Note: the PDK is modified. The flow below ran on ASAP7 with modified .lib files, in which the cells' delays, pin capacitances and power were randomly rescaled. The results are therefore not those of the original ASAP7. The other PDK files (.lef, .gds, wire RC) are unchanged.

<file path="config.mk">
export PLATFORM = asap7
export DESIGN_NAME = imem_loader_flat
export DESIGN_NICKNAME = d
export VERILOG_FILES = /design/src/rtl/imem_loader_if.sv /design/src/rtl/imem_loader.sv /design/src/flat_wrapper.sv
export SDC_FILE = /design/constraint.sdc
export NUM_CORES = 1
export LEC_CHECK = 0
export ABC_AREA = 0
export BUFFER_PORTS_ARGS = -buffer_cell BUFx2_ASAP7_75t_R
export CAP_MARGIN = 20
export CORE_MARGIN = 0.75
export CORE_UTILIZATION = 30
export CORNER = WC
export CTS_CLUSTER_DIAMETER = 30
export DETAILED_ROUTE_END_ITERATION = 16
export HOLD_SLACK_MARGIN = 2.0
export SYNTH_ARGS = -nofsm -noshare
export SYNTH_HDL_FRONTEND = slang
export SYNTH_SLANG_ARGS = --single-unit
export TNS_END_PERCENT = 20
export WC_NLDM_LIB_FILES = /design/modified/asap7sc7p5t_AO_RVT_SS_nldm_211120.lib /design/modified/asap7sc7p5t_INVBUF_RVT_SS_nldm_220122.lib /design/modified/asap7sc7p5t_OA_RVT_SS_nldm_211120.lib /design/modified/asap7sc7p5t_SIMPLE_RVT_SS_nldm_211120.lib /design/modified/asap7sc7p5t_SEQ_RVT_SS_nldm_220123.lib
</file>
<file path="constraint.sdc">
# times in ps, capacitances in fF
create_clock -name clock -period 480 [get_ports clock]
set_clock_uncertainty 5 [all_clocks]
set_input_delay 24 -clock clock [delete_from_list [all_inputs] [get_ports clock]]
set_output_delay 24 -clock clock [all_outputs]
set_load 1 [all_outputs]
</file>
<file path="src/rtl/imem_loader_if.sv">
// rtl/imem_loader_if.sv - byte stream handshake into the instruction memory loader
interface imem_loader_if;
    logic       in_valid;
    logic [7:0] in_data;
    logic       in_ready;

    modport master (output in_valid, output in_data, input in_ready);
    modport slave  (input in_valid, input in_data, output in_ready);
endinterface

</file>
<file path="src/rtl/imem_loader.sv">
// rtl/imem_loader.sv - boot loader assembling big-endian words into instruction memory
module imem_loader #(
    parameter int ADDR_W = 8,
    parameter int LEN_W  = 16
) (
    input  logic              clock,
    input  logic              reset_n,
    input  logic              start,
    imem_loader_if.slave      in_if,
    output logic              imem_we,
    output logic [ADDR_W-1:0] imem_addr,
    output logic [31:0]       imem_wdata,
    output logic              cpu_hold,
    output logic              done,
    output logic              error,
    output logic [ADDR_W:0]   words_loaded
);
    localparam int CW = LEN_W + 1;
    localparam logic [CW-1:0] MAX_WORDS = {{LEN_W{1'b0}}, 1'b1} << ADDR_W;

    typedef enum logic [2:0] {
        S_IDLE, S_LEN_HI, S_LEN_LO, S_DATA, S_CHECK, S_DONE, S_ERR
    } state_e;

    state_e            state_q, state_d;
    logic [7:0]        len_hi_q, len_hi_d;
    logic [LEN_W-1:0]  len_q, len_d;
    logic [1:0]        byte_cnt_q, byte_cnt_d;
    logic [31:0]       shift_q, shift_d;
    logic [7:0]        csum_q, csum_d;
    logic [ADDR_W:0]   words_q, words_d;
    logic              we_q, we_d;
    logic [ADDR_W-1:0] addr_q, addr_d;
    logic [31:0]       wdata_q, wdata_d;
    logic              hold_q, hold_d;
    logic              done_q, done_d;
    logic              error_q, error_d;

    logic              ready_c;
    logic              xfer;
    logic [LEN_W-1:0]  len_rx;
    logic              last_word;

    assign ready_c = (state_q == S_LEN_HI) || (state_q == S_LEN_LO) ||
                     (state_q == S_DATA)   || (state_q == S_CHECK);
    assign xfer    = in_if.in_valid && ready_c;
    assign len_rx  = {len_hi_q, in_if.in_data};
    // words_q still lags the word being completed: its write lands next cycle
    assign last_word = ({1'b0, len_q} == (CW'(words_q) + CW'(1)));

    always_comb begin
        state_d    = state_q;
        len_hi_d   = len_hi_q;
        len_d      = len_q;
        byte_cnt_d = byte_cnt_q;
        shift_d    = shift_q;
        csum_d     = csum_q;
        words_d    = words_q;
        we_d       = 1'b0;
        addr_d     = addr_q;
        wdata_d    = wdata_q;
        hold_d     = hold_q;
        done_d     = done_q;
        error_d    = error_q;

        if (we_q) begin
            words_d = words_q + {{ADDR_W{1'b0}}, 1'b1};
        end

        case (state_q)
            S_IDLE, S_DONE, S_ERR: begin
                if (start) begin
                    state_d    = S_LEN_HI;
                    csum_d     = 8'h00;
                    words_d    = '0;
                    byte_cnt_d = 2'd0;
                    error_d    = 1'b0;
                    done_d     = 1'b0;
                    hold_d     = 1'b1;
                end
            end
            S_LEN_HI: begin
                if (xfer) begin
                    len_hi_d = in_if.in_data;
                    state_d  = S_LEN_LO;
                end
            end
            S_LEN_LO: begin
                if (xfer) begin
                    len_d = len_rx;
                    if ({1'b0, len_rx} > MAX_WORDS) begin
                        state_d = S_ERR;
                        error_d = 1'b1;
                    end else if (len_rx == '0) begin
                        state_d = S_CHECK;
                    end else begin
                        state_d = S_DATA;
                    end
                end
            end
            S_DATA: begin
                if (xfer) begin
                    shift_d    = {shift_q[23:0], in_if.in_data};
                    csum_d     = csum_q ^ in_if.in_data;
                    byte_cnt_d = byte_cnt_q + 2'd1;
                    if (byte_cnt_q == 2'd3) begin
                        we_d    = 1'b1;
                        addr_d  = words_q[ADDR_W-1:0];
                        wdata_d = {shift_q[23:0], in_if.in_data};
                        if (last_word) begin
                            state_d = S_CHECK;
                        end
                    end
                end
            end
            S_CHECK: begin
                if (xfer) begin
                    if (in_if.in_data == csum_q) begin
                        state_d = S_DONE;
                        done_d  = 1'b1;
                        hold_d  = 1'b0;
                    end else begin
                        state_d = S_ERR;
                        error_d = 1'b1;
                    end
                end
            end
            default: state_d = S_IDLE;
        endcase
    end

    always_ff @(posedge clock) begin
        if (!reset_n) begin
            state_q    <= S_IDLE;
            len_hi_q   <= 8'h00;
            len_q      <= '0;
            byte_cnt_q <= 2'd0;
            shift_q    <= 32'h0;
            csum_q     <= 8'h00;
            words_q    <= '0;
            we_q       <= 1'b0;
            addr_q     <= '0;
            wdata_q    <= 32'h0;
            hold_q     <= 1'b1;
            done_q     <= 1'b0;
            error_q    <= 1'b0;
        end else begin
            state_q    <= state_d;
            len_hi_q   <= len_hi_d;
            len_q      <= len_d;
            byte_cnt_q <= byte_cnt_d;
            shift_q    <= shift_d;
            csum_q     <= csum_d;
            words_q    <= words_d;
            we_q       <= we_d;
            addr_q     <= addr_d;
            wdata_q    <= wdata_d;
            hold_q     <= hold_d;
            done_q     <= done_d;
            error_q    <= error_d;
        end
    end

    assign in_if.in_ready = ready_c;
    assign imem_we        = we_q;
    assign imem_addr      = addr_q;
    assign imem_wdata     = wdata_q;
    assign cpu_hold       = hold_q;
    assign done           = done_q;
    assign error          = error_q;
    assign words_loaded   = words_q;
endmodule
</file>
<file path="src/flat_wrapper.sv">
// flat-port wrapper written by rule: the top's interface ports become plain ports
module imem_loader_flat 
#(
    parameter int ADDR_W = 8,
    parameter int LEN_W  = 16
)
  (clock, reset_n, start, imem_we, imem_addr, imem_wdata, cpu_hold, done, error, words_loaded, in_if_in_valid, in_if_in_data, in_if_in_ready);
  imem_loader_if in_if_i ();
  input  logic clock;
  input  logic reset_n;
  input  logic start;
  output logic imem_we;
  output logic [ADDR_W-1:0] imem_addr;
  output logic [31:0] imem_wdata;
  output logic cpu_hold;
  output logic done;
  output logic error;
  output logic [ADDR_W:0] words_loaded;
  input wire logic [$bits(in_if_i.in_valid)-1:0] in_if_in_valid;
  input wire logic [$bits(in_if_i.in_data)-1:0] in_if_in_data;
  output wire logic [$bits(in_if_i.in_ready)-1:0] in_if_in_ready;
  assign in_if_i.in_valid = in_if_in_valid;
  assign in_if_i.in_data = in_if_in_data;
  assign in_if_in_ready = in_if_i.in_ready;
  imem_loader #(.ADDR_W(ADDR_W), .LEN_W(LEN_W)) u_core (.clock(clock), .reset_n(reset_n), .start(start), .in_if(in_if_i), .imem_we(imem_we), .imem_addr(imem_addr), .imem_wdata(imem_wdata), .cpu_hold(cpu_hold), .done(done), .error(error), .words_loaded(words_loaded));
endmodule
</file>
<file path="asap7_excerpts/config.mk">
# Some lines of asap7/config.mk
# A value set with ?= is a default, which the design's own settings replace.
export DONT_USE_CELLS          = *x1p*_ASAP7* *xp*_ASAP7*
export DONT_USE_CELLS          += SDF* ICG*
export PLACE_DENSITY ?= 0.60
export MIN_ROUTING_LAYER       ?= M2
export MIN_CLK_ROUTING_LAYER   ?= M4
export MAX_ROUTING_LAYER       ?= M7
</file>
<file path="asap7_excerpts/tech.lef">
# Some lines of asap7/lef/asap7_tech_1x_201209.lef
LAYER M1
  TYPE ROUTING ;
  DIRECTION VERTICAL ;
  PITCH 0.036 ;
  WIDTH 0.018 ;
END M1
LAYER M2
  TYPE ROUTING ;
  DIRECTION HORIZONTAL ;
  WIDTH 0.018 ;
  PITCH 0.045 0.036 ;
END M2
LAYER M3
  TYPE ROUTING ;
  DIRECTION VERTICAL ;
  PITCH 0.036 ;
  WIDTH 0.018 ;
END M3
LAYER M4
  TYPE ROUTING ;
  DIRECTION HORIZONTAL ;
  PITCH 0.048 ;
  WIDTH 0.024 ;
END M4
LAYER M5
  TYPE ROUTING ;
  DIRECTION VERTICAL ;
  PITCH 0.048 ;
  WIDTH 0.024 ;
END M5
LAYER M6
  TYPE ROUTING ;
  DIRECTION HORIZONTAL ;
  PITCH 0.064 ;
  WIDTH 0.032 ;
END M6
LAYER M7
  TYPE ROUTING ;
  DIRECTION VERTICAL ;
  PITCH 0.064 ;
  WIDTH 0.032 ;
  TYPE ROUTING ;
  DIRECTION VERTICAL ;
END M7
# Some lines of asap7/lef/asap7sc7p5t_28_R_1x_220121a.lef
SITE asap7sc7p5t
  CLASS CORE ;
  SIZE 0.054 BY 0.270 ;
END asap7sc7p5t
</file>
<file path="asap7_excerpts/setRC.tcl">
# Some lines of asap7/setRC.tcl
# kohm/um and fF/um, for estimates until the routed wires are extracted.
set_layer_rc -layer M2 -resistance 4.62311E-02 -capacitance 1.84542E-01
set_layer_rc -layer M3 -resistance 3.63251E-02 -capacitance 1.53955E-01
set_layer_rc -layer M4 -resistance 2.03083E-02 -capacitance 1.89434E-01
set_layer_rc -layer M5 -resistance 1.93005E-02 -capacitance 1.71593E-01
set_layer_rc -layer M6 -resistance 1.18619E-02 -capacitance 1.76146E-01
set_layer_rc -layer M7 -resistance 1.25311E-02 -capacitance 1.47030E-01
set_wire_rc -signal -resistance 3.23151E-02 -capacitance 1.73323E-01
set_wire_rc -clock -resistance 5.13971E-02 -capacitance 1.44549E-01
</file>
<file path="asap7_excerpts/modified/cells.lib">
/* Modified .lib (not the original ASAP7 values) */
/* An excerpt, not the whole library; the values are the modified ones that the flow read. It holds,
   for a selection of cell families, the type with the most instances after synthesis of run 1. Some
   cells of the worst setup path after synthesis of run 1 are included. Delay tables are given for
   some arcs of that path, cut to the rows and columns near its slews and loads. Where several
   tables fit an arc's edges, the slowest sets its delay; tables that set no delay on this path are
   left out. The other tables are samples, cut to their first index points. Units and nominal
   conditions, the same in each file, are given once. Other cells, attributes and tables are
   omitted. */
/* /design/modified/asap7sc7p5t_AO_RVT_SS_nldm_211120.lib (modified) */
library (asap7sc7p5t_AO_RVT_SS_nldm_211120) {
  delay_model : table_lookup;
  capacitive_load_unit (1,ff);
  leakage_power_unit : "1pW";
  time_unit : "1ps";
  voltage_unit : "1V";
  nom_voltage : 0.63;
  lu_table_template (delay_template_7x7_x1) {
    variable_1 : input_net_transition;
    variable_2 : total_output_net_capacitance;
  }
  cell (AO21x1_ASAP7_75t_R) {
    area : 0.08748;
    leakage_power () {
      value : 718.006;
    }
    pin (Y) {
      direction : output;
      function : "(A1 * A2) + (B)";
      timing () {
        related_pin : "B";
        timing_sense : positive_unate;
        timing_type : combinational;
        when : "(!A1 * A2)";
        cell_fall (delay_template_7x7_x1) {
          index_1 ("10, 20, 40");
          index_2 ("0.72, 1.44, 2.88");
          values ( \
            "20.8362, 23.794, 28.8716", \
            "22.3364, 25.3016, 30.3793", \
            "25.3487, 28.3155, 33.4093" \
          );
        }
      }
    }
    pin (A1) {
      direction : input;
      capacitance : 0.545376;
    }
    pin (A2) {
      direction : input;
      capacitance : 0.559947;
    }
    pin (B) {
      direction : input;
      capacitance : 0.560889;
    }
  }
}
/* /design/modified/asap7sc7p5t_INVBUF_RVT_SS_nldm_220122.lib (modified) */
library (asap7sc7p5t_INVBUF_RVT_SS_nldm_211120) {
  lu_table_template (delay_template_7x7_x1) {
    variable_1 : input_net_transition;
    variable_2 : total_output_net_capacitance;
  }
  cell (BUFx2_ASAP7_75t_R) {
    area : 0.0729;
    leakage_power () {
      value : 1338.99;
    }
    pin (Y) {
      direction : output;
      function : "A";
    }
    pin (A) {
      direction : input;
      capacitance : 0.59767;
    }
  }
  cell (BUFx3_ASAP7_75t_R) {
    area : 0.08748;
    pin (Y) {
      direction : output;
      function : "A";
      timing () {
        related_pin : "A";
        timing_sense : positive_unate;
        timing_type : combinational;
        cell_fall (delay_template_7x7_x1) {
          index_1 ("20, 40");
          index_2 ("5.76, 11.52");
          values ( \
            "21.913, 27.5134", \
            "25.8041, 31.4022" \
          );
        }
      }
    }
    pin (A) {
      direction : input;
      capacitance : 0.693494;
    }
  }
  cell (INVx1_ASAP7_75t_R) {
    area : 0.04374;
    leakage_power () {
      value : 516.225;
    }
    pin (Y) {
      direction : output;
      function : "!A";
      timing () {
        related_pin : "A";
        timing_sense : negative_unate;
        timing_type : combinational;
        cell_rise (delay_template_7x7_x1) {
          index_1 ("5, 10, 20");
          index_2 ("0.72, 1.44");
          values ( \
            "7.7501, 11.4062", \
            "9.13029, 12.8116", \
            "11.8638, 15.6225" \
          );
        }
      }
    }
    pin (A) {
      direction : input;
      capacitance : 0.54404;
    }
  }
}
/* /design/modified/asap7sc7p5t_OA_RVT_SS_nldm_211120.lib (modified) */
library (asap7sc7p5t_OA_RVT_SS_nldm_211120) {
  lu_table_template (delay_template_7x7_x1) {
    variable_1 : input_net_transition;
    variable_2 : total_output_net_capacitance;
  }
  power_lut_template (power_template_7x7_x1) {
    variable_1 : input_transition_time;
    variable_2 : total_output_net_capacitance;
  }
  cell (OA211x2_ASAP7_75t_R) {
    area : 0.11664;
    leakage_power () {
      value : 987.677;
    }
    pin (Y) {
      direction : output;
      function : "(A1 * B * C) + (A2 * B * C)";
      timing () {
        related_pin : "A1";
        timing_sense : positive_unate;
        timing_type : combinational;
        cell_fall (delay_template_7x7_x1) {
          index_1 ("5, 10, 20");
          index_2 ("1.44, 2.88");
          values ( \
            "52.6492, 59.2314", \
            "53.9621, 60.5547", \
            "56.4042, 62.9896" \
          );
        }
      }
      internal_power () {
        related_pin : "C";
        when : "(!A1 * A2 * B)";
        rise_power (power_template_7x7_x1) {
          index_1 ("5, 10");
          index_2 ("1.44, 2.88");
          values ( \
            "0.14853, 0.152422", \
            "0.147832, 0.151735" \
          );
        }
      }
    }
    pin (A1) {
      direction : input;
      capacitance : 0.493245;
    }
    pin (A2) {
      direction : input;
      capacitance : 0.524729;
    }
    pin (B) {
      direction : input;
      capacitance : 0.397787;
    }
    pin (C) {
      direction : input;
      capacitance : 0.40892;
    }
  }
}
/* /design/modified/asap7sc7p5t_SIMPLE_RVT_SS_nldm_211120.lib (modified) */
library (asap7sc7p5t_SIMPLE_RVT_SS_nldm_211120) {
  lu_table_template (delay_template_7x7_x1) {
    variable_1 : input_net_transition;
    variable_2 : total_output_net_capacitance;
  }
  power_lut_template (power_template_7x7_x1) {
    variable_1 : input_transition_time;
    variable_2 : total_output_net_capacitance;
  }
  cell (AND3x1_ASAP7_75t_R) {
    area : 0.08748;
    leakage_power () {
      value : 889.602;
    }
    pin (Y) {
      direction : output;
      function : "(A * B * C)";
      timing () {
        related_pin : "A";
        timing_sense : positive_unate;
        timing_type : combinational;
        cell_rise (delay_template_7x7_x1) {
          index_1 ("5, 10, 20");
          index_2 ("0.72, 1.44, 2.88");
          values ( \
            "24.5959, 29.0702, 36.8326", \
            "25.5243, 29.9723, 37.7568", \
            "27.6524, 32.1135, 39.8926" \
          );
        }
      }
    }
    pin (A) {
      direction : input;
      capacitance : 0.488315;
    }
    pin (B) {
      direction : input;
      capacitance : 0.454908;
    }
    pin (C) {
      direction : input;
      capacitance : 0.454205;
    }
  }
  cell (NAND2x1_ASAP7_75t_R) {
    area : 0.08748;
    leakage_power () {
      value : 591.542;
    }
    pin (Y) {
      direction : output;
      function : "(!A) + (!B)";
      timing () {
        related_pin : "A";
        timing_sense : negative_unate;
        timing_type : combinational;
        cell_rise (delay_template_7x7_x1) {
          index_1 ("5, 10");
          index_2 ("0.72, 1.44, 2.88");
          values ( \
            "14.1904, 18.69, 27.4996", \
            "15.7491, 20.2874, 29.1335" \
          );
        }
      }
      internal_power () {
        related_pin : "B";
        rise_power (power_template_7x7_x1) {
          index_1 ("5, 10, 20");
          index_2 ("0.72, 1.44");
          values ( \
            "0.221413, 0.228338", \
            "0.212319, 0.220991", \
            "0.205258, 0.209935" \
          );
        }
      }
    }
    pin (A) {
      direction : input;
      capacitance : 0.971144;
    }
    pin (B) {
      direction : input;
      capacitance : 0.970666;
    }
  }
  cell (NOR2x1_ASAP7_75t_R) {
    area : 0.08748;
    leakage_power () {
      value : 1311.95;
    }
    pin (Y) {
      direction : output;
      function : "(!A * !B)";
      timing () {
        related_pin : "A";
        timing_sense : negative_unate;
        timing_type : combinational;
        cell_rise (delay_template_7x7_x1) {
          index_1 ("5, 10");
          index_2 ("0.72, 1.44, 2.88");
          values ( \
            "10.1796, 13.5742, 20.2893", \
            "11.3711, 14.7908, 21.5335" \
          );
        }
      }
    }
    pin (A) {
      direction : input;
      capacitance : 0.968411;
    }
    pin (B) {
      direction : input;
      capacitance : 0.984324;
    }
  }
  cell (OR3x1_ASAP7_75t_R) {
    area : 0.08748;
    leakage_power () {
      value : 697.009;
    }
    pin (Y) {
      direction : output;
      function : "(A) + (B) + (C)";
    }
    pin (A) {
      direction : input;
      capacitance : 0.439343;
    }
    pin (B) {
      direction : input;
      capacitance : 0.408722;
    }
    pin (C) {
      direction : input;
      capacitance : 0.409139;
    }
  }
  cell (OR4x1_ASAP7_75t_R) {
    area : 0.10206;
    pin (Y) {
      direction : output;
      function : "(A) + (B) + (C) + (D)";
      timing () {
        related_pin : "B";
        timing_sense : positive_unate;
        timing_type : combinational;
        cell_fall (delay_template_7x7_x1) {
          index_1 ("40, 80");
          index_2 ("1.44, 2.88, 5.76");
          values ( \
            "61.8993, 71.3042, 86.8719", \
            "69.3002, 78.8042, 94.3922" \
          );
        }
      }
    }
    pin (A) {
      direction : input;
      capacitance : 0.44319;
    }
    pin (B) {
      direction : input;
      capacitance : 0.407904;
    }
    pin (C) {
      direction : input;
      capacitance : 0.404682;
    }
    pin (D) {
      direction : input;
      capacitance : 0.419957;
    }
  }
  cell (XNOR2x2_ASAP7_75t_R) {
    area : 0.16038;
    leakage_power () {
      value : 2984.76;
    }
    pin (Y) {
      direction : output;
      function : "(A * B) + (!A * !B)";
      timing () {
        related_pin : "A";
        timing_sense : positive_unate;
        timing_type : combinational;
        when : "B";
        cell_rise (delay_template_7x7_x1) {
          index_1 ("5, 10");
          index_2 ("1.44, 2.88");
          values ( \
            "22.5581, 26.7212", \
            "23.4943, 27.6589" \
          );
        }
      }
    }
    pin (A) {
      direction : input;
      capacitance : 1.00143;
    }
    pin (B) {
      direction : input;
      capacitance : 0.953258;
    }
  }
}
/* /design/modified/asap7sc7p5t_SEQ_RVT_SS_nldm_220123.lib (modified) */
library (asap7sc7p5t_SEQ_RVT_SS_nldm_220123) {
  lu_table_template (delay_template_7x7) {
    variable_1 : input_net_transition;
    variable_2 : total_output_net_capacitance;
  }
  power_lut_template (passive_power_template_7x1) {
    variable_1 : input_transition_time;
  }
  cell (DFFHQNx1_ASAP7_75t_R) {
    area : 0.2916;
    leakage_power () {
      value : 1983.39;
    }
    pin (QN) {
      direction : output;
      function : "IQN";
      timing () {
        related_pin : "CLK";
        timing_sense : non_unate;
        timing_type : rising_edge;
        cell_fall (delay_template_7x7) {
          index_1 ("5, 10");
          index_2 ("2.88, 5.76, 11.52");
          values ( \
            "69.5536, 84.2141, 108.237", \
            "70.9563, 85.6209, 109.64" \
          );
        }
      }
    }
    pin (CLK) {
      direction : input;
      capacitance : 0.513634;
      internal_power () {
        when : "(!D * !QN)";
        fall_power (passive_power_template_7x1) {
          index_1 ("5, 10, 20");
          values ( \
            "0.546075, 0.543531, 0.538573" \
          );
        }
      }
    }
    pin (D) {
      direction : input;
      capacitance : 0.603435;
    }
    ff (IQN,IQNN) {
      clocked_on : "CLK";
      next_state : "!D";
    }
  }
}
</file>
(results with the modified .lib)
The excerpt's cells in the synthesized netlist of run 1 --
Cells by type:
- DFFHQNx1 | count 114, total area 33.242 um^2
- OA211x2 | count 96, total area 11.197 um^2
- INVx1 | count 94, total area 4.112 um^2
- NAND2x1 | count 51, total area 4.461 um^2
- AO21x1 | count 48, total area 4.199 um^2
- BUFx2 | count 40, total area 2.916 um^2
- AND3x1 | count 24, total area 2.100 um^2
- OR3x1 | count 21, total area 1.837 um^2
- XNOR2x2 | count 13, total area 2.085 um^2
- NOR2x1 | count 10, total area 0.875 um^2
- OR4x1 | count 5, total area 0.510 um^2
- BUFx3 | count 1, total area 0.087 um^2
- types not in the excerpt (20) | count 78, total area 9.667 um^2
- total | count 595, total area 77.289 um^2

Slew, load and delay along the worst setup path after synthesis of run 1 --
Ideal clock, no wire load.
Launch: path kind register to register, launch clock arrival 0.0 ps
Arcs:
- DFFHQNx1 | pins CLK -> QN, edge in and out rise -> fall, input transition 0.0 ps, load capacitance 4.10 fF, arc delay 74.4 ps, arrival at the output 74.4 ps
- OR4x1 | pins B -> Y, edge in and out fall -> fall, input transition 51.0 ps, load capacitance 1.66 fF, arc delay 65.4 ps, arrival at the output 139.8 ps
- BUFx3 | pins A -> Y, edge in and out fall -> fall, input transition 30.3 ps, load capacitance 6.74 fF, arc delay 24.9 ps, arrival at the output 164.6 ps
- OA211x2 | pins A1 -> Y, edge in and out fall -> fall, input transition 16.6 ps, load capacitance 0.56 fF, arc delay 51.6 ps, arrival at the output 216.2 ps
- AO21x1 | pins B -> Y, edge in and out fall -> fall, input transition 21.6 ps, load capacitance 0.49 fF, arc delay 21.6 ps, arrival at the output 237.8 ps
- OA211x2 | pins A1 -> Y, edge in and out fall -> fall, input transition 8.4 ps, load capacitance 2.34 fF, arc delay 57.7 ps, arrival at the output 295.5 ps
- AO211x2 | pins A2 -> Y, edge in and out fall -> fall, input transition 31.4 ps, load capacitance 0.39 fF, arc delay 24.3 ps, arrival at the output 319.8 ps
- OA211x2 | pins B -> Y, edge in and out fall -> fall, input transition 7.5 ps, load capacitance 0.60 fF, arc delay 53.9 ps, arrival at the output 373.7 ps
At the end point: data arrival time 373.7 ps, required time 466.6 ps, path slack 93.0 ps

(results with the modified .lib)
==> qor.yml, run 1 <==
tns_ps: 0
cts_buffers: 17
final_cell_mix: "DFFHQNx1 (114), OA211x2 (96), INVx1 (95)"
place.gp.congestion: 0.534
crit_type: "flip-flop to flip-flop"
fin_crit_ps: 413
yosysWarnings: 1
avgSynthCellArea_um2: 0.130
ys.flop_type: "DFFHQNx1"
hold_buffers: 0
drtAntennaViolNets: 0
crit_required_ps: 536
drv_cap: 0
synth_area_leader_cell: "DFFHQNx1"
cts.clk_slew.worst_paths_ps: 11
setup_viol: 0
root_buffer: "BUFx4"
holdCritStartpoint: "in_if_in_data[1]"
synth_seq_area_share_pct: 43.0
whs_endpoint: "u_core.imem_wdata[1]$_SDFFE_PN0P_"
synthArstFlopShare_pct: 0
hold_depth: 2
comb_power_share_pct: 21.6
htree_levels: 4
startpoint: "u_core.words_loaded[2]$_SDFF_PN0_"
cts.sinks: 114
nNetsFinal: 661
cp.arrival_ps: 470
slew_viol_final: 0
regToRegSetupSlack_ps: 67
syn_to_final_growth_pct: 13.8
rsz0062_at_grt: "false"
layout-drive-gt1-share_pct: 39.6
hold_viol: 0
start_kind: "flip-flop"
path_cells: "OR4x1, OA211x2, AO21x1, OA211x2, AO211x2, OA211x2"
r2r_end: "u_core.state_q[2]$_SDFFE_PN0P_"
remaining_drc_errors: 0
vias: 5374
die_w_um: 17.6
first_iter_violations: 236
ys_ff_latch: 114
timing.rr.start: "u_core.words_loaded[2]$_SDFF_PN0_"
mostFrequentLayoutCell: "DFFHQNx1"
fin_crit_sh_pct: 86.1
vias_per_cell: 6.90
syn_area_um2: 77.3
synthCells: 595
hold_ws_ps: 9.93
swShare_pct: 25.5
cts_resized: 0
max_slew_margin_pct: 32.1
coreArea_um2: 255
hp-class: "primary input to flip-flop"
crit_path_max_incr_delay_ps: 93
row_count: 59
end_kind: "flip-flop"
die-area_um2: 308
total_power_uw: 791
grtUsageTotal_pct: 6.34
dpl.hpwl_um: 1080
drt_pass1_iterations: 4
fillCellCount: 1179
postCtsSetupBuffers: 0
io_buffers: 65
reg2regPathDepth: 6
pwr-share-seq_pct: 41.2
leakage_uw: 0.728
tritoncts: "done"
intPower_uw: 589
synthTopCellsByArea: "DFFHQNx1 (43%), OA211x2 (14%), NAND2x1 (5.8%)"
worstMarginPinSlew_ps: 217
initial_utilization_pct: 30.3
synthesis.nets: 607
grt_max_degree: 75
overflow: 0
critPathSlowestCell: "OR4x1"
yosysTopAreaCellShare_pct: 43.0
grt_pass1_vias: 4616
grt_first_pass_wirelength_um: 2440
path_common_cell: "OA211x2"
p_sw_uw: 202
die_h_um: 17.6
power.density_mw_per_mm2: 9000
outcome: "finished, final reports clean"
synth_cell_type_count: 32
routed_wl_um: 1570
clk_path_buf_depth: 2
ir_drop_mv: 3.23
crit_path_max_fanout: 8
clock.fmax_mhz: 2420
ios: 66
pwr-share-clk_pct: 37.2
insertion_delay_ps: 71
post_drt_wl_per_cell_um: 2.02
antenna_cells: 0
## power groups by stage
stage	clock network [uW]	logic [uW]	registers [uW]
after floorplan	0	151	329
after global placement	0	170	331
after detailed placement	0	171	331
after CTS	297	172	326
after global routing	305	180	327
final	295	171	326
## cells in the mapped netlist (2+ instances only)
library cell  count
NAND2x1          51
OR3x1            21
OA211x2          96
OAI21x1           3
AND4x1            8
BUFx2            40
INVx1            94
AND3x1           24
OR4x1             5
XOR2x2           13
NOR2x1           10
OA21x2           15
XNOR2x2          13
OR2x2             9
AOI21x1          10
AND2x2            5
DFFHQNx1        114
AND5x1            2
AOI221x1          2
AO21x1           48
## metrics by stage
| step | util (%) | std cells | worst slack [ps] | area, um2 |
|---|---|---|---|---|
| final | 34.4 | 779 | 66.5 | 88.0 |
| after global routing | 34.4 | 779 | 60.1 | 88.0 |
| after CTS | 34.4 | 779 | 68.3 | 88.0 |
| after detailed placement | 32.6 | 748 | 73.2 | 83.3 |
| after global placement | 32.6 | 748 | 71.2 | 83.3 |
| after floorplan | - | 595 | 93.0 | 77.3 |
## how the worst max path moves through the flow
stage                                                 to  slack (ps)
final                     u_core.state_q[2]$_SDFFE_PN0P_          67
after detailed placement  u_core.state_q[2]$_SDFFE_PN0P_          73
after floorplan           u_core.state_q[2]$_SDFFE_PN0P_          93
after global placement    u_core.state_q[2]$_SDFFE_PN0P_          71
after global routing      u_core.state_q[2]$_SDFFE_PN0P_          60
after CTS                 u_core.state_q[2]$_SDFFE_PN0P_          68
## metal layers
metal,wire length [um],track usage [%],up-vias
M7,0,0,-
M6,0,0,0
M5,34,1.85,0
M4,123,2.37,44
M3,739,11.6,253
M2,674,15.5,2938
M1,-,-,2139
## logic make-up after synthesis
family	Yosys count	synth area share (%)
and+or+nand+nor	137	16.0
buffers and inverters	136	9.39
AOI/OAI and AO/OA	182	26.2
xor gates and xnor gates	26	5.40
DFF	114	43.0
## area by class of cell
cell class / count / area [um2] / share of cell area (%)
Sequential cell: 114 / 33.2 / 37.8
Tap cell: 118 / 3.44 / 3.91
Inverter: 94 / 4.11 / 4.67
Clock buffer: 18 / 3.69 / 4.19
Clock inverter: 13 / 0.977 / 1.11
Timing Repair Buffer: 77 / 5.72 / 6.50
Multi-Input combinational cell: 345 / 36.8 / 41.8
## sequential cells by signal, summed over array words and instances (netlist names)
register             count
u_core.done              1
u_core.imem_we           1
u_core.len_q            16
u_core.state_q           3
u_core.imem_addr         8
u_core.len_hi_q          8
u_core.byte_cnt_q        2
u_core.words_loaded      9
u_core.shift_q          24
u_core.imem_wdata       32
u_core.cpu_hold          1
u_core.csum_q            8
u_core.error             1
## worst max-delay path, delay by kind of cell (launching register included)
family / cells / cell delay, ps
AO/OA/AOI/OAI: 5 / 228
flip-flops: 1 / 78
AND/OR/NAND/NOR: 1 / 93
No activity file was read; power rests on OpenSTA's default activity.
==> run 2, diff against run 1 <==
--- a/config.mk
+++ b/config.mk
@@ -14,6 +14,7 @@
 export CTS_CLUSTER_DIAMETER = 30
 export DETAILED_ROUTE_END_ITERATION = 16
 export HOLD_SLACK_MARGIN = 2.0
+export PLACE_DENSITY_LB_ADDON = 0.1
 export SYNTH_ARGS = -nofsm -noshare
 export SYNTH_HDL_FRONTEND = slang
 export SYNTH_SLANG_ARGS = --single-unit
(results with the modified .lib)
==> qor.yml, run 2 (synthesis gave the netlist of run 1 again) <==
antenna_cells: 0
first_iter_violations: 158
tns_ps: 0
nNetsFinal: 660
reg2regPathDepth: 6
drtAntennaViolNets: 0
hold_buffers: 0
largest_reg_flops: 32
insertion_delay_ps: 68
cts.clk_slew.worst_paths_ps: 12
ios: 66
cts_resized: 0
max_slew_margin_pct: 29.8
die_w_um: 17.6
wl_m3_um: 804
r2r_end: "u_core.state_q[2]$_SDFFE_PN0P_"
initial_utilization_pct: 30.3
ir_drop_mv: 3.11
place.gp.congestion: 0.532
die-area_um2: 308
grtUsageTotal_pct: 7.00
leakage_uw: 0.740
cts.sinks: 114
hold_ws_ps: 10.5
drt_pass1_iterations: 4
crit_required_ps: 533
postCtsSetupBuffers: 0
coreArea_um2: 255
power.density_mw_per_mm2: 9480
root_buffer: "BUFx4"
hp-class: "primary input to flip-flop"
clock.fmax_mhz: 2400
fin_crit_sh_pct: 86.7
cts_buffers: 17
dpl.hpwl_um: 1170
whs_endpoint: "u_core.len_q[7]$_SDFFE_PN0P_"
overflow: 0
final_cell_mix: "DFFHQNx1 (114), INVx1 (97), OA211x2 (96)"
die_h_um: 17.6
crit_type: "flip-flop to flip-flop"
tritoncts: "done"
outcome: "finished, final reports clean"
post_drt_wl_per_cell_um: 2.20
routed_wl_um: 1710
wl_m4_um: 101
end_kind: "flip-flop"
row_count: 59
clk_path_buf_depth: 2
grt_first_pass_wirelength_um: 2700
regToRegSetupSlack_ps: 64
vias_per_cell: 6.84
rsz0062_at_grt: "false"
grt_max_degree: 77
htree_levels: 4
wirelength_m2_um: 761
slew_viol_final: 0
drv_cap: 0
cp.arrival_ps: 469
worstMarginPinSlew_ps: 225
setup_viol: 0
syn_to_final_growth_pct: 15.3
mostFrequentLayoutCell: "DFFHQNx1"
timing.rr.start: "u_core.words_loaded[1]$_SDFF_PN0_"
startpoint: "u_core.words_loaded[1]$_SDFF_PN0_"
vias: 5330
remaining_drc_errors: 0
grt_pass1_vias: 5127
hold_viol: 0
start_kind: "flip-flop"
crit_path_max_fanout: 8
io_buffers: 65
hold_depth: 2
fin_crit_ps: 416
layout-drive-gt1-share_pct: 39.3
holdCritStartpoint: "in_if_in_data[7]"
-- run 2: cell types whose count changed in the layout (fill, tap and decap cells not counted) --
cell          delta
BUFx16f          +3
INVx1            +2
CKINVDCx5p33     +2
INVx4            -4
INVx2            -4
INVx3            +1
BUFx5            -1
INVx6            +1
-- run 2: power breakdown --
group / leakage [uW] / internal, uW / switching, uW / total [uW]
clock network: 0.0795 / 235 / 113 / 348
registers: 0.183 / 312 / 13.3 / 325
logic: 0.477 / 89.2 / 81.8 / 171
-- run 2: layout make-up --
type                    count  area [um2]
clock buffers              21        4.65
clock inverters            11        1.31
fillers                  1229         166
inverters                  94        4.11
multi-input cells         345        36.8
flip-flops and latches    114        33.2
well taps                 118        3.44
repair buffers             76        5.60
-- run 2: metrics by stage --
step	std cells	util, %	power [uW]	instance area [um2]	setup slack [ps]
finish	779	34.9	845	89.1	63.8
global route	779	34.9	868	89.1	52.2
CTS	779	34.9	850	89.1	64.3
detailed placement	747	32.6	503	83.2	66.5
global placement	747	32.6	503	83.2	70.8
floorplan	595	-	480	77.3	93.0
-- run 2: how the worst max path moves through the flow --
stage	to	depth (start not counted)	slack [ps]
2_1_floorplan	u_core.state_q[2]$_SDFFE_PN0P_	7	93
3_3_place_gp	u_core.state_q[2]$_SDFFE_PN0P_	7	71
3_5_place_dp	u_core.state_q[2]$_SDFFE_PN0P_	7	67
4_1_cts	u_core.state_q[2]$_SDFFE_PN0P_	6	64
5_1_grt	u_core.state_q[2]$_SDFFE_PN0P_	6	52
6_report	u_core.state_q[2]$_SDFFE_PN0P_	6	64
-- run 2: worst max-delay path, cell delays in order (launching register included) --
cell and delay, ps:
DFFHQNx1 83, OR4x1 91, OA211x2 65, AO21x1 23, OA211x2 59, AO211x2 25, OA211x2 54
-- run 2: layer usage --
layer | global-route usage, % | part of all wire [%] | vias up
M5 | 2.01 | 2.7 | 0
M2 | 16.5 | 44 | 2933
M1 | - | - | 2138
M7 | 0 | 0 | -
M6 | 0 | 0 | 0
M4 | 2.26 | 5.9 | 48
M3 | 13.5 | 47 | 211
==> run 3, diff against run 2 <==
--- a/config.mk
+++ b/config.mk
@@ -5,8 +5,7 @@
 export SDC_FILE = /design/constraint.sdc
 export NUM_CORES = 1
 export LEC_CHECK = 0
-export ABC_AREA = 0
-export BUFFER_PORTS_ARGS = -buffer_cell BUFx2_ASAP7_75t_R
+export BUFFER_PORTS_ARGS = -buffer_cell BUFx3_ASAP7_75t_R
 export CAP_MARGIN = 20
 export CORE_MARGIN = 0.75
 export CORE_UTILIZATION = 30
(results with the modified .lib)
==> qor.yml, run 3 (synthesis gave the netlist of run 1 again) <==
final_cell_mix: "DFFHQNx1 (114), OA211x2 (96), INVx1 (94)"
postCtsSetupBuffers: 0
outcome: "finished, final reports clean"
regToRegSetupSlack_ps: 61
drt_pass1_iterations: 4
place.gp.congestion: 0.548
cts_resized: 0
max_slew_margin_pct: 17.7
slew_viol_final: 0
crit_type: "flip-flop to flip-flop"
initial_utilization_pct: 30.3
first_iter_violations: 185
root_buffer: "BUFx4"
die_h_um: 17.6
hold_ws_ps: 5.15
final_cell_count_no_fill: 779
cts.sinks: 114
seq_area_um2: 33.2
hold_viol: 0
row_count: 59
grt_pass1_vias: 5068
remaining_drc_errors: 0
largest_reg_flops: 32
routed_wl_um: 1720
fin_crit_sh_pct: 87.2
cts_buffers: 17
finalInstanceArea_um2: 90.1
setup_viol: 0
vias_per_cell: 6.93
ir_drop_mv: 3.06
whs_endpoint: "u_core.imem_wdata[0]$_SDFFE_PN0P_"
layout-drive-gt1-share_pct: 39.8
worstMarginPinSlew_ps: 263
clk_path_buf_depth: 2
tritoncts: "done"
post_drt_wl_per_cell_um: 2.21
leakage_uw: 0.790
hold_buffers: 0
multi_input_area_um2: 36.8
coreArea_um2: 255
fillCellCount: 1258
die_w_um: 17.6
grt_max_degree: 106
dpl.hpwl_um: 1150
reg2regPathDepth: 5
antenna_cells: 0
crit_required_ps: 525
nNetsFinal: 660
insertion_delay_ps: 70
power.density_mw_per_mm2: 9520
io_buffers: 65
start_kind: "flip-flop"
drtAntennaViolNets: 0
placed_cells: 747
cts.clk_slew.worst_paths_ps: 13
drv_cap: 0
holdCritStartpoint: "in_if_in_data[0]"
crit_path_max_incr_delay_ps: 87
grtUsageTotal_pct: 6.98
end_kind: "flip-flop"
path_cells: "INVx1, AND4x1, BUFx6f, OR2x2, OA211x2"
r2r_end: "u_core.shift_q[22]$_SDFFE_PN0P_"
htree_levels: 4
crit_path_max_fanout: 88
place_area_um2: 84.1
overflow: 0
cp.arrival_ps: 463
syn_to_final_growth_pct: 16.6
tns_ps: 0
critPathSlowestCell: "DFFHQNx1"
hp-class: "primary input to flip-flop"
ios: 66
vias: 5398
grt_first_pass_wirelength_um: 2680
timing.rr.start: "u_core.state_q[1]$_SDFFE_PN0P_"
finalCoreUtilization_pct: 35.3
rsz0062_at_grt: "false"
fin_crit_ps: 419
clock.fmax_mhz: 2390
die-area_um2: 308
mostFrequentLayoutCell: "DFFHQNx1"
hold_depth: 2
[run 3: layout make-up]
class                      instances  share of cell area, %
clock inverter                    11                   1.50
clock buffer                      21                   5.16
tap                              118                   3.82
sequential                       114                   36.9
timing repair buffer              76                   7.28
inverter                          94                   4.56
multi-input combinational        345                   40.8
[run 3: per-layer routing]
layer  track usage [%]  routed length (um)  vias up
M7                   0                   0        -
M3                13.0                 807      223
M6                   0                   0        0
M2                17.0                 756     2993
M4                2.42                 112       44
M1                   -                   -     2138
M5                1.85                  41        0
[run 3: through the flow]
stage	total power, uW	setup slack, ps
5_1_grt	880	51.8
4_1_cts	862	63.7
3_5_place_dp	505	63.9
3_3_place_gp	505	71.3
2_1_floorplan	480	93.0
6_report	858	61.5
[run 3: power by group]
group          internal (uW)  switching [uW]
clock                    239             119
combinational           91.9            82.7
sequential               312            13.1
total                    642             215
[run 3: how the worst max path moves through the flow]
stage | from | endpoint | slack [ps] | cells past startpoint
2_1_floorplan | u_core.words_loaded[1]$_SDFF_PN0_ | u_core.state_q[2]$_SDFFE_PN0P_ | 93 | 7
6_report | u_core.state_q[1]$_SDFFE_PN0P_ | u_core.shift_q[22]$_SDFFE_PN0P_ | 61 | 5
3_3_place_gp | u_core.words_loaded[3]$_SDFF_PN0_ | u_core.state_q[2]$_SDFFE_PN0P_ | 71 | 7
5_1_grt | u_core.words_loaded[3]$_SDFF_PN0_ | u_core.state_q[2]$_SDFFE_PN0P_ | 52 | 6
3_5_place_dp | u_core.words_loaded[3]$_SDFF_PN0_ | u_core.state_q[2]$_SDFFE_PN0P_ | 64 | 7
4_1_cts | u_core.words_loaded[3]$_SDFF_PN0_ | u_core.state_q[2]$_SDFFE_PN0P_ | 64 | 7
[run 3: worst max-delay path, delay by kind of cell (launching register included)]
| family | cells | cell delay [ps] |
|---|---|---|
| buffers and inverters | 2 | 67 |
| AND/OR/NAND/NOR | 2 | 122 |
| AO/OA/AOI/OAI | 1 | 42 |
| flip-flops | 1 | 87 |
